**config.mk**
```make
export PLATFORM = asap7
export DESIGN_NAME = video_fb_reader
export DESIGN_NICKNAME = d
export VERILOG_FILES = /design/src/rtl/video_fb_reader.sv
export SDC_FILE = /design/constraint.sdc
export NUM_CORES = 1
export LEC_CHECK = 0
export BUFFER_PORTS_ARGS = -buffer_cell BUFx2_ASAP7_75t_R
export CAP_MARGIN = 20
export CORE_MARGIN = 1.5
export CORE_UTILIZATION = 42
export CORNER = TC
export CTS_CLUSTER_DIAMETER = 50
export DETAILED_ROUTE_END_ITERATION = 16
export PLACE_DENSITY = 0.69
export SLEW_MARGIN = 20
export SYNTH_ARGS = -nofsm -noshare
export SYNTH_HDL_FRONTEND = slang
export SYNTH_SLANG_ARGS = --single-unit
```
**constraint.sdc**
```tcl
# times in ps, capacitances in fF
create_clock -name clk -period 310 [get_ports clk]
set_clock_uncertainty 15 [all_clocks]
set_input_delay 77.5 -clock clk [delete_from_list [all_inputs] [get_ports clk]]
set_output_delay 77.5 -clock clk [all_outputs]
set_load 0.5 [all_outputs]
```
**src/rtl/video_fb_reader.sv**
```systemverilog
// Framebuffer scan-out reader: turns the timing generator's sx/sy into bank-addressed
// reads and produces pixel/de/sync aligned 3 cycles later. VIDEO_TEST_PATTERN_EN adds a colour-bar override.
`default_nettype none

module video_fb_reader #(
    parameter int HRes      = 480,
    parameter int VRes      = 272,
    parameter int AddrWidth = 17,
    parameter int DataWidth = 16
) (
    input  logic                 clk,
    input  logic                 rstn,
    input  logic                 hsync,
    input  logic                 vsync,
    input  logic [9:0]           sx,
    input  logic [9:0]           sy,
    input  logic                 swap_req,
`ifdef VIDEO_TEST_PATTERN_EN
    input  logic                 test_en,
`endif
    output logic [AddrWidth:0]   mem_addr,
    output logic                 mem_en,
    input  logic [DataWidth-1:0] mem_rdata,
    output logic [DataWidth-1:0] rgb,
    output logic                 de,
    output logic                 hsync_o,
    output logic                 vsync_o,
    output logic                 disp_bank,
    output logic                 swap_ack
);

    localparam logic [9:0] HResW = 10'(HRes);
    localparam logic [9:0] VResW = 10'(VRes);

    logic                 pix_active;
    logic                 frame_origin;
    logic                 blank_start;
    logic                 rd_active;
    logic                 do_swap;
    logic [AddrWidth-1:0] rd_idx;
    logic [DataWidth-1:0] pix_src;

    logic [AddrWidth-1:0] pix_cnt_q, pix_cnt_d;
    logic                 synced_q, synced_d;
    logic                 disp_bank_q, disp_bank_d;
    logic                 swap_pending_q, swap_pending_d;
    logic                 swap_ack_q;
    logic [AddrWidth:0]   mem_addr_q, mem_addr_d;
    logic                 mem_en_q;
    logic                 act_d2_q;
    logic                 de_q;
    logic [DataWidth-1:0] rgb_q, rgb_d;
    logic                 hs_d1_q, hs_d2_q, hs_d3_q;
    logic                 vs_d1_q, vs_d2_q, vs_d3_q;

    assign pix_active   = (sx < HResW) && (sy < VResW);
    assign frame_origin = (sx == 10'd0) && (sy == 10'd0);
    assign blank_start  = (sx == 10'd0) && (sy == VResW);
    // After a reset the pixel counter no longer matches the raster, so reads wait for the next frame origin.
    assign rd_active    = pix_active && (synced_q || frame_origin);
    assign do_swap      = blank_start && (swap_pending_q || swap_req);

    always_comb begin
        pix_cnt_d = pix_cnt_q;
        rd_idx    = pix_cnt_q;
        if (rd_active) begin
            if (frame_origin) begin
                rd_idx    = '0;
                pix_cnt_d = AddrWidth'(1);
            end else begin
                pix_cnt_d = pix_cnt_q + AddrWidth'(1);
            end
        end
        synced_d       = synced_q || frame_origin;
        mem_addr_d     = {disp_bank_q, rd_idx};
        disp_bank_d    = disp_bank_q ^ do_swap;
        swap_pending_d = do_swap ? 1'b0 : (swap_pending_q || swap_req);
    end

`ifdef VIDEO_TEST_PATTERN_EN
    localparam int BarW = HRes / 8;

    logic [9:0]           sx_d1_q, sx_d2_q;
    logic [9:0]           bar_raw;
    logic [2:0]           bar_sel;
    logic [DataWidth-1:0] bar_rgb;

    always_ff @(posedge clk or negedge rstn) begin
        if (!rstn) begin
            sx_d1_q <= '0;
            sx_d2_q <= '0;
        end else begin
            sx_d1_q <= sx;
            sx_d2_q <= sx_d1_q;
        end
    end

    // Columns past the last full bar fall into bar 7 (black).
    always_comb begin
        bar_raw = sx_d2_q / 10'(BarW);
        bar_sel = (bar_raw > 10'd7) ? 3'd7 : bar_raw[2:0];
        case (bar_sel)
            3'd0:    bar_rgb = DataWidth'(16'hFFFF);
            3'd1:    bar_rgb = DataWidth'(16'hFFE0);
            3'd2:    bar_rgb = DataWidth'(16'h07FF);
            3'd3:    bar_rgb = DataWidth'(16'h07E0);
            3'd4:    bar_rgb = DataWidth'(16'hF81F);
            3'd5:    bar_rgb = DataWidth'(16'hF800);
            3'd6:    bar_rgb = DataWidth'(16'h001F);
            default: bar_rgb = DataWidth'(16'h0000);
        endcase
        pix_src = test_en ? bar_rgb : mem_rdata;
    end
`else
    always_comb begin
        pix_src = mem_rdata;
    end
`endif

    always_comb begin
        rgb_d = act_d2_q ? pix_src : '0;
    end

    always_ff @(posedge clk or negedge rstn) begin
        if (!rstn) begin
            pix_cnt_q      <= '0;
            synced_q       <= 1'b0;
            disp_bank_q    <= 1'b0;
            swap_pending_q <= 1'b0;
            swap_ack_q     <= 1'b0;
            mem_addr_q     <= '0;
            mem_en_q       <= 1'b0;
            act_d2_q       <= 1'b0;
            de_q           <= 1'b0;
            rgb_q          <= '0;
            hs_d1_q        <= 1'b0;
            hs_d2_q        <= 1'b0;
            hs_d3_q        <= 1'b0;
            vs_d1_q        <= 1'b0;
            vs_d2_q        <= 1'b0;
            vs_d3_q        <= 1'b0;
        end else begin
            pix_cnt_q      <= pix_cnt_d;
            synced_q       <= synced_d;
            disp_bank_q    <= disp_bank_d;
            swap_pending_q <= swap_pending_d;
            swap_ack_q     <= do_swap;
            mem_addr_q     <= mem_addr_d;
            mem_en_q       <= rd_active;
            act_d2_q       <= mem_en_q;
            de_q           <= act_d2_q;
            rgb_q          <= rgb_d;
            hs_d1_q        <= hsync;
            hs_d2_q        <= hs_d1_q;
            hs_d3_q        <= hs_d2_q;
            vs_d1_q        <= vsync;
            vs_d2_q        <= vs_d1_q;
            vs_d3_q        <= vs_d2_q;
        end
    end

    assign mem_addr  = mem_addr_q;
    assign mem_en    = mem_en_q;
    assign rgb       = rgb_q;
    assign de        = de_q;
    assign hsync_o   = hs_d3_q;
    assign vsync_o   = vs_d3_q;
    assign disp_bank = disp_bank_q;
    assign swap_ack  = swap_ack_q;

endmodule

`default_nettype wire

```
**asap7_excerpts/config.mk**
```make
# Excerpt of asap7/config.mk
# A value set with ?= is a default, which the design's own settings replace.
export DONT_USE_CELLS          = *x1p*_ASAP7* *xp*_ASAP7*
export DONT_USE_CELLS          += SDF* ICG*
export MIN_ROUTING_LAYER       ?= M2
export MIN_CLK_ROUTING_LAYER   ?= M4
export MAX_ROUTING_LAYER       ?= M7
```
**asap7_excerpts/tech.lef**
```lef
# Excerpt of asap7/lef/asap7_tech_1x_201209.lef
LAYER M1
  TYPE ROUTING ;
  DIRECTION VERTICAL ;
  PITCH 0.036 ;
  WIDTH 0.018 ;
END M1
LAYER M2
  TYPE ROUTING ;
  DIRECTION HORIZONTAL ;
  WIDTH 0.018 ;
  PITCH 0.045 0.036 ;
END M2
LAYER M3
  TYPE ROUTING ;
  DIRECTION VERTICAL ;
  PITCH 0.036 ;
  WIDTH 0.018 ;
END M3
LAYER M4
  TYPE ROUTING ;
  DIRECTION HORIZONTAL ;
  PITCH 0.048 ;
  WIDTH 0.024 ;
END M4
LAYER M5
  TYPE ROUTING ;
  DIRECTION VERTICAL ;
  PITCH 0.048 ;
  WIDTH 0.024 ;
END M5
LAYER M6
  TYPE ROUTING ;
  DIRECTION HORIZONTAL ;
  PITCH 0.064 ;
  WIDTH 0.032 ;
END M6
LAYER M7
  TYPE ROUTING ;
  DIRECTION VERTICAL ;
  PITCH 0.064 ;
  WIDTH 0.032 ;
  TYPE ROUTING ;
  DIRECTION VERTICAL ;
END M7
# Excerpt of asap7/lef/asap7sc7p5t_28_R_1x_220121a.lef
SITE asap7sc7p5t
  CLASS CORE ;
  SIZE 0.054 BY 0.270 ;
END asap7sc7p5t
```
**asap7_excerpts/setRC.tcl**
```tcl
# Excerpt of asap7/setRC.tcl
# Resistance in kohm and capacitance in fF, per um of wire. Final timing uses extracted values instead.
set_layer_rc -layer M2 -resistance 4.62311E-02 -capacitance 1.84542E-01
set_layer_rc -layer M3 -resistance 3.63251E-02 -capacitance 1.53955E-01
set_layer_rc -layer M4 -resistance 2.03083E-02 -capacitance 1.89434E-01
set_layer_rc -layer M5 -resistance 1.93005E-02 -capacitance 1.71593E-01
set_layer_rc -layer M6 -resistance 1.18619E-02 -capacitance 1.76146E-01
set_layer_rc -layer M7 -resistance 1.25311E-02 -capacitance 1.47030E-01
set_wire_rc -signal -resistance 3.23151E-02 -capacitance 1.73323E-01
set_wire_rc -clock -resistance 5.13971E-02 -capacitance 1.44549E-01
```
**asap7_excerpts/cells.lib**
```liberty
/* An excerpt, not the whole library; the values are those that the flow read. It holds, for a
   selection of cell families, the type with the most instances after synthesis. It also covers part
   of the worst setup path after layout. Some of that path's arcs have their delay table, with only
   the index points near the path's slews and loads. Where several tables fit an arc's edges, the
   slowest sets its delay; tables that set no delay on this path are left out. The other tables are
   samples, cut to their first index points. All files have the units and conditions of the first.
   Everything else is left out. */
/* asap7/lib/NLDM/asap7sc7p5t_INVBUF_RVT_TT_nldm_220122.lib.gz */
library (asap7sc7p5t_INVBUF_RVT_TT_nldm_211120) {
  delay_model : table_lookup;
  capacitive_load_unit (1,ff);
  leakage_power_unit : "1pW";
  time_unit : "1ps";
  voltage_unit : "1V";
  nom_temperature : 25;
  nom_voltage : 0.7;
  operating_conditions (PVT_0P7V_25C) {
    process : 1;
    temperature : 25;
    voltage : 0.7;
  }
  cell (INVx1_ASAP7_75t_R) {
    area : 0.04374;
    leakage_power () {
      value : 51.1588;
    }
    pin (Y) {
      direction : output;
      function : "!A";
      max_capacitance : 46.08;
    }
    pin (A) {
      direction : input;
      capacitance : 0.619928;
    }
  }
}
/* asap7/lib/NLDM/asap7sc7p5t_OA_RVT_TT_nldm_211120.lib.gz */
library (asap7sc7p5t_OA_RVT_TT_nldm_211120) {
  lu_table_template (delay_template_7x7_x1) {
    variable_1 : input_net_transition;
    variable_2 : total_output_net_capacitance;
  }
  cell (OAI21x1_ASAP7_75t_R) {
    area : 0.11664;
    pin (Y) {
      direction : output;
      function : "(!A1 * !A2) + (!B)";
      max_capacitance : 46.08;
      timing () {
        related_pin : "B";
        timing_sense : negative_unate;
        timing_type : combinational;
        when : "(!A1 * A2)";
        cell_rise (delay_template_7x7_x1) {
          index_1 ("10, 20");
          index_2 ("0.72, 1.44");
          values ( \
            "7.60253, 9.22537", \
            "10.0604, 12.2765" \
          );
        }
      }
    }
    pin (A1) {
      direction : input;
      capacitance : 1.1124;
    }
    pin (A2) {
      direction : input;
      capacitance : 0.952497;
    }
    pin (B) {
      direction : input;
      capacitance : 1.25069;
    }
  }
}
/* asap7/lib/NLDM/asap7sc7p5t_SEQ_RVT_TT_nldm_220123.lib */
library (asap7sc7p5t_SEQ_RVT_TT_nldm_220123) {
  lu_table_template (delay_template_7x7) {
    variable_1 : input_net_transition;
    variable_2 : total_output_net_capacitance;
  }
  power_lut_template (passive_power_template_7x1) {
    variable_1 : input_transition_time;
  }
  cell (DFFASRHQNx1_ASAP7_75t_R) {
    area : 0.37908;
    leakage_power () {
      value : 288.555;
    }
    pin (QN) {
      direction : output;
      function : "IQN";
      max_capacitance : 46.08;
      timing () {
        related_pin : "CLK";
        timing_sense : non_unate;
        timing_type : rising_edge;
        cell_fall (delay_template_7x7) {
          index_1 ("20, 40");
          index_2 ("0.72, 1.44");
          values ( \
            "57.3852, 63.2169", \
            "63.0432, 68.8819" \
          );
        }
      }
    }
    pin (CLK) {
      direction : input;
      capacitance : 0.462899;
      internal_power () {
        when : "(!D * !RESETN * !SETN * !QN)";
        rise_power (passive_power_template_7x1) {
          index_1 ("5, 10, 20");
          values ( \
            "0.267014, 0.264108, 0.259228" \
          );
        }
      }
    }
    pin (D) {
      direction : input;
      capacitance : 0.561679;
    }
    pin (RESETN) {
      direction : input;
      capacitance : 0.73979;
    }
    pin (SETN) {
      direction : input;
      capacitance : 1.07945;
    }
    ff (IQN,IQNN) {
      clear : "!SETN";
      clocked_on : "CLK";
      next_state : "!D";
      preset : "!RESETN";
    }
  }
}
/* asap7/lib/NLDM/asap7sc7p5t_SIMPLE_RVT_TT_nldm_211120.lib.gz */
library (asap7sc7p5t_SIMPLE_RVT_TT_nldm_211120) {
  lu_table_template (delay_template_7x7_x1) {
    variable_1 : input_net_transition;
    variable_2 : total_output_net_capacitance;
  }
  power_lut_template (power_template_7x7_x1) {
    variable_1 : input_transition_time;
    variable_2 : total_output_net_capacitance;
  }
  cell (AND2x2_ASAP7_75t_R) {
    area : 0.08748;
    leakage_power () {
      value : 149.786;
    }
    pin (Y) {
      direction : output;
      function : "(A * B)";
      max_capacitance : 92.16;
      internal_power () {
        related_pin : "B";
        rise_power (power_template_7x7_x1) {
          index_1 ("5, 10, 20");
          index_2 ("1.44, 2.88");
          values ( \
            "0.175097, 0.183024", \
            "0.171715, 0.179555", \
            "0.165623, 0.170173" \
          );
        }
      }
    }
    pin (A) {
      direction : input;
      capacitance : 0.483326;
    }
    pin (B) {
      direction : input;
      capacitance : 0.526322;
    }
  }
  cell (OR3x1_ASAP7_75t_R) {
    area : 0.08748;
    leakage_power () {
      value : 98.7865;
    }
    pin (Y) {
      direction : output;
      function : "(A) + (B) + (C)";
      max_capacitance : 46.08;
    }
    pin (A) {
      direction : input;
      capacitance : 0.591509;
    }
    pin (B) {
      direction : input;
      capacitance : 0.553062;
    }
    pin (C) {
      direction : input;
      capacitance : 0.553348;
    }
  }
  cell (OR4x1_ASAP7_75t_R) {
    area : 0.10206;
    pin (Y) {
      direction : output;
      function : "(A) + (B) + (C) + (D)";
      max_capacitance : 46.08;
      timing () {
        related_pin : "A";
        timing_sense : positive_unate;
        timing_type : combinational;
        cell_fall (delay_template_7x7_x1) {
          index_1 ("20, 40");
          index_2 ("0.72, 1.44");
          values ( \
            "34.8746, 38.9533", \
            "40.6072, 44.657" \
          );
        }
      }
    }
    pin (A) {
      direction : input;
      capacitance : 0.596175;
    }
    pin (B) {
      direction : input;
      capacitance : 0.551855;
    }
    pin (C) {
      direction : input;
      capacitance : 0.547777;
    }
    pin (D) {
      direction : input;
      capacitance : 0.567232;
    }
  }
  cell (OR4x2_ASAP7_75t_R) {
    area : 0.11664;
    pin (Y) {
      direction : output;
      function : "(A) + (B) + (C) + (D)";
      max_capacitance : 92.16;
      timing () {
        related_pin : "A";
        timing_sense : positive_unate;
        timing_type : combinational;
        cell_fall (delay_template_7x7_x1) {
          index_1 ("20, 40");
          index_2 ("1.44, 2.88");
          values ( \
            "43.6677, 48.3726", \
            "49.2472, 53.9506" \
          );
        }
      }
    }
    pin (A) {
      direction : input;
      capacitance : 0.594252;
    }
    pin (B) {
      direction : input;
      capacitance : 0.551577;
    }
    pin (C) {
      direction : input;
      capacitance : 0.548324;
    }
    pin (D) {
      direction : input;
      capacitance : 0.565738;
    }
  }
}
```
# Cells and area after synthesis, for the excerpt's cell types
# synth_cell_usage
cell	n	total_area_um2
DFFASRHQNx1	64	24.261
INVx1	60	2.624
AND2x2	31	2.712
OR3x1	14	1.225
OR4x1	11	1.123
OAI21x1	5	0.583
OR4x2	2	0.233
types not in the excerpt (23)	69	7.130
all cells	256	39.891

# Slew, load and delay along the final worst setup path
# Loads are pin plus wire capacitance. Wire resistance can move a delay away from a plain table lookup.
# layout_launch
path_kind	reg2reg
launch_clock_arrival_ps	63.1
# layout_arcs
cell	arc	edges	wire_delay_in_ps	input_slew_ps	fanout	load_cap_fF	arc_delay_ps
DFFASRHQNx1	CLK->QN	rise->fall	0.0	36.1	2	1.43	67.6
OR5x1	E->Y	fall->fall	0.1	27.5	3	2.27	58.2
OR3x1	B->Y	fall->fall	0.4	28.2	5	3.64	44.8
OR4x2	A->Y	fall->fall	0.4	32.7	3	2.46	50.5
OR4x1	A->Y	fall->fall	0.2	21.9	1	1.38	39.1
OAI21x1	B->Y	fall->rise	0.1	18.8	1	0.60	9.4
# layout_capture
arrival_time_ps	334.1
t_required_ps	338.2
setup_slack_ps	4.2

==> PnR_summary.wiki <==
{| class="wikitable"
! Metric !! Value
|-
| Result of the run || completed
|-
| Row count || 35
|-
| Post-synthesis average cell area || approximately 0.16 um^2
|-
| Worst path arrival time || 334 ps
|-
| Die height || 12.7 um
|-
| Post-detailed-placement half-perimeter wirelength || a little under 600 um
|-
| # fillers || 527
|-
| Setup slack, reg-to-reg || 4 ps
|-
| FF-to-FF path depth || 5
|-
| Power density over cell area || 10,200 mW/mm^2
|-
| Warning count from the yosys run || 1
|-
| Clock slew at the register clock pins of the worst setup and hold paths || 36 ps
|-
| Share of final-layout standard cells stronger than drive strength 1 || 41.4%
|-
| Number of routed nets with antenna violations || 0
|-
| Slowest cell on the critical path || DFFASRHQNx1_ASAP7_75t_R
|-
| Routed M2 length || between 200 and 300 um
|-
| Max-capacitance violation count || 0
|-
| Number of slew-limit violations in the final report || 0
|-
| Standby leakage power || ~42 nW
|-
| Final Setup Violations || 0
|-
| Drc violations || 0
|-
| Leading register cell type out of synthesis || DFFASRHQNx1_ASAP7_75t_R
|-
| Startpoint of the most critical hold path || vsync
|-
| Hold violation total from the final report || 0
|-
| WHS Endpoint || vs_d1_q
|-
| Overall die area || 162 um^2
|-
| Worst VDD drop || 0.00294 V
|-
| Synth async-reset ratio || 100%
|-
| Synth top area share || 60.8%
|-
| WL M3 || 342 um
|-
| Type of destination of the critical path || flop
|-
| Cell taking the most area after synthesis || DFFASRHQNx1_ASAP7_75t_R
|-
| Startpoint class of the critical path || flop
|-
| End of the worst register-to-register path || pix_cnt_q[14]
|-
| Routed via count || 2,810
|-
| Maximum fanout encountered on the critical timing path || 5
|-
| Count of unique library cells instantiated by Yosys || 30
|-
| Starting utilization of the core area || roughly 43%
|-
| Final #Nets || 480
|-
| Maximum number of pins on one net before global-route repair || 65
|-
| Ranking of synthesized cells by instance count || DFFASRHQNx1_ASAP7_75t_R (64), INVx1_ASAP7_75t_R (60), AND2x2_ASAP7_75t_R (31), OR3x1_ASAP7_75t_R (14)
|-
| Boundary Pins || 81
|-
| Input/output buffers || 80
|-
| Cells on Worst Hold Path || 2
|-
| Post-synthesis instance area || 39.9 um^2
|-
| Detailed-route vias per instance || 5.47
|-
| RSZ-0062 raised after global routing || yes
|-
| Gr ovfl total || 0
|-
| Critical Path Max Stage Delay || 68 ps
|-
| Die width || about 13 um
|-
| Gate count of the mapped netlist || 256
|-
| CTS tree || built
|-
| Final period demand of the worst path || 306 ps
|-
| Achievable frequency || 3270 MHz
|-
| Antenna diode count || 0
|-
| Post-detailed-route wirelength per cell || 1.44 um
|-
| M4 wirelength from detailed routing || approximately 86 um
|-
| Relative area change from synthesis to final layout || 37.6%
|-
| Clock Path Buffers || 2
|-
| Top cells by area in the synthesized netlist || DFFASRHQNx1_ASAP7_75t_R (61%), AND2x2_ASAP7_75t_R (6.8%), INVx1_ASAP7_75t_R (6.6%), AOI21x1_ASAP7_75t_R (3.2%), OR3x1_ASAP7_75t_R (3.1%)
|-
| Vias in the first global route || ~2,800
|-
| Global placement routability congestion || 0.541
|-
| Required time at the worst-slack endpoint || around 340 ps
|-
| Pwr Total || 562 uW
|-
| Crit path cell chain || OR5x1 -> OR3x1 -> OR4x2 -> OR4x1 -> OAI21x1
|-
| Leading cell type by number of instances after synthesis || DFFASRHQNx1_ASAP7_75t_R
|-
| Origin of the critical flop-to-flop path || pix_cnt_q[3]
|-
| Number of iterations in the first detailed-routing pass || 4
|-
| Total routing usage reported by global routing || 5.73%
|-
| Worst slew margin relative to its limit || 63.0%
|-
| Part of the Yosys area used for sequential elements || 60.8%
|-
| Final Hold Slack || 10.5 ps
|-
| Starting DRT DRC Count || 30
|-
| Number of buffers created by CTS || 9
|-
| CTS sink count || 64
|-
| CTS Root Cell || BUFx2_ASAP7_75t_R
|-
| Wire length of the first global-routing pass || 1220 um
|-
| Wirelength, routed || roughly 740 um
|-
| Flip-flop and latch count after synthesis || 64
|-
| H-tree levels || 3
|-
| Slew at the pin closest to its max-slew limit || 118 ps
|-
| Area of the core region || between 90 and 100 um^2
|-
| Clock latency reported for the late side of the worst-skew pair || 63 ps
|-
| Category of the critical setup timing path || flop to flop
|-
| Final period util || 98.7%
|-
| Tightest Hold Check Type || input pin to flop
|}
## worst max-delay path by stage
stage / cells after the start / endpoint / slack (ps) / start
after CTS: 5 / pix_cnt_q[14] / 5 / pix_cnt_q[3]
after floorplan: 5 / pix_cnt_q[14] / -1 / pix_cnt_q[4]
final: 5 / pix_cnt_q[14] / 4 / pix_cnt_q[3]
after detailed placement: 7 / pix_cnt_q[4] / -19 / sx[3]
after global routing: 5 / pix_cnt_q[14] / -1 / pix_cnt_q[3]
after global placement: 7 / pix_cnt_q[9] / -16 / sx[3]
## per-layer routing
layer / share of wire [%] / GRT usage (%)
M7: 0 / 0
M2: 38 / 12.2
M3: 46 / 11.0
M5: 3.9 / 2.39
M4: 12 / 2.66
M6: 0 / 0
## report_power, final
| group | total, mW | switching (mW) | internal, mW |
|---|---|---|---|
| combinational | 0.157 | 0.0719 | 0.0854 |
| sequential | 0.247 | 0.0141 | 0.233 |
| clock | 0.157 | 0.0952 | 0.0619 |
## what timing repair did
action | CTS | global route
pin swaps | 1 | 1
hold buffers | 2 | 0
setup buffers | 2 | 2
setup endpoints to repair | 2 | 2
hold endpoints to repair | 2 | 0
resized for setup | 1 | 0
## placed cells by master (no fill, tap or decap), types with 2 or more instances in the layout
master,count
AND2x2_ASAP7_75t_R,31
AO21x1_ASAP7_75t_R,6
AO32x1_ASAP7_75t_R,3
AOI21x1_ASAP7_75t_R,11
BUFx2_ASAP7_75t_R,91
BUFx3_ASAP7_75t_R,32
BUFx6f_ASAP7_75t_R,5
DFFASRHQNx1_ASAP7_75t_R,64
INVx1_ASAP7_75t_R,60
INVx4_ASAP7_75t_R,2
NAND2x1_ASAP7_75t_R,3
NOR2x1_ASAP7_75t_R,10
OA211x2_ASAP7_75t_R,2
OAI21x1_ASAP7_75t_R,5
OAI22x1_ASAP7_75t_R,2
OR2x2_ASAP7_75t_R,9
OR3x1_ASAP7_75t_R,13
OR4x1_ASAP7_75t_R,11
OR4x2_ASAP7_75t_R,2
OR5x1_ASAP7_75t_R,2
TIEHIx1_ASAP7_75t_R,64
## logic make-up after synthesis
group           count (synthesis)  share of synthesized area, %
simple gates                   86                          19.8
buf+inv                        70                          8.66
flops                          64                          60.8
compound gates                 34                          10.2
xor+xnor                        1                         0.402
other cells                     1                         0.110
## worst max-delay path: cells and delay by family, from the launching register on
family             cells  cell delay [ps]
DFF                    1               68
and+or+nand+nor        4              193
AOI/OAI and AO/OA      1                9
## cell type report
type / instances / area (um^2) / share of cell area [%]
tap: 70 / 2.04 / 3.72
multi-input combinational: 121 / 12.1 / 22.1
clock buffer: 11 / 1.04 / 1.89
tie: 64 / 2.80 / 5.10
inverter: 60 / 2.62 / 4.78
clock inverter: 5 / 0.467 / 0.850
timing repair buffer: 119 / 9.51 / 17.3
sequential: 64 / 24.3 / 44.2
## sequential cells by signal, indices dropped and copies added (netlist names)
signal / cells
vsync_o: 1
hs_d2_q: 1
mem_en: 1
pix_cnt_q: 17
hs_d1_q: 1
swap_pending_q: 1
disp_bank: 1
de: 1
hsync_o: 1
act_d2_q: 1
rgb: 16
vs_d2_q: 1
synced_q: 1
swap_ack: 1
vs_d1_q: 1
mem_addr: 18
## metrics by stage
step           utilization [%]  TNS, ps  cell area [um^2]  worst slack [ps]  cells
2_1_floorplan                -    -1.81              42.6             -1.28    319
3_5_place_dp              57.6     -244              52.9             -18.6    492
6_report                  59.7        0              54.9              4.16    514
3_3_place_gp              57.6     -195              52.9             -15.6    492
5_1_grt                   59.7   -0.950              54.9            -0.950    514
4_1_cts                   59.6        0              54.7              5.15    512
No activity file was read; power rests on OpenSTA's default activity.
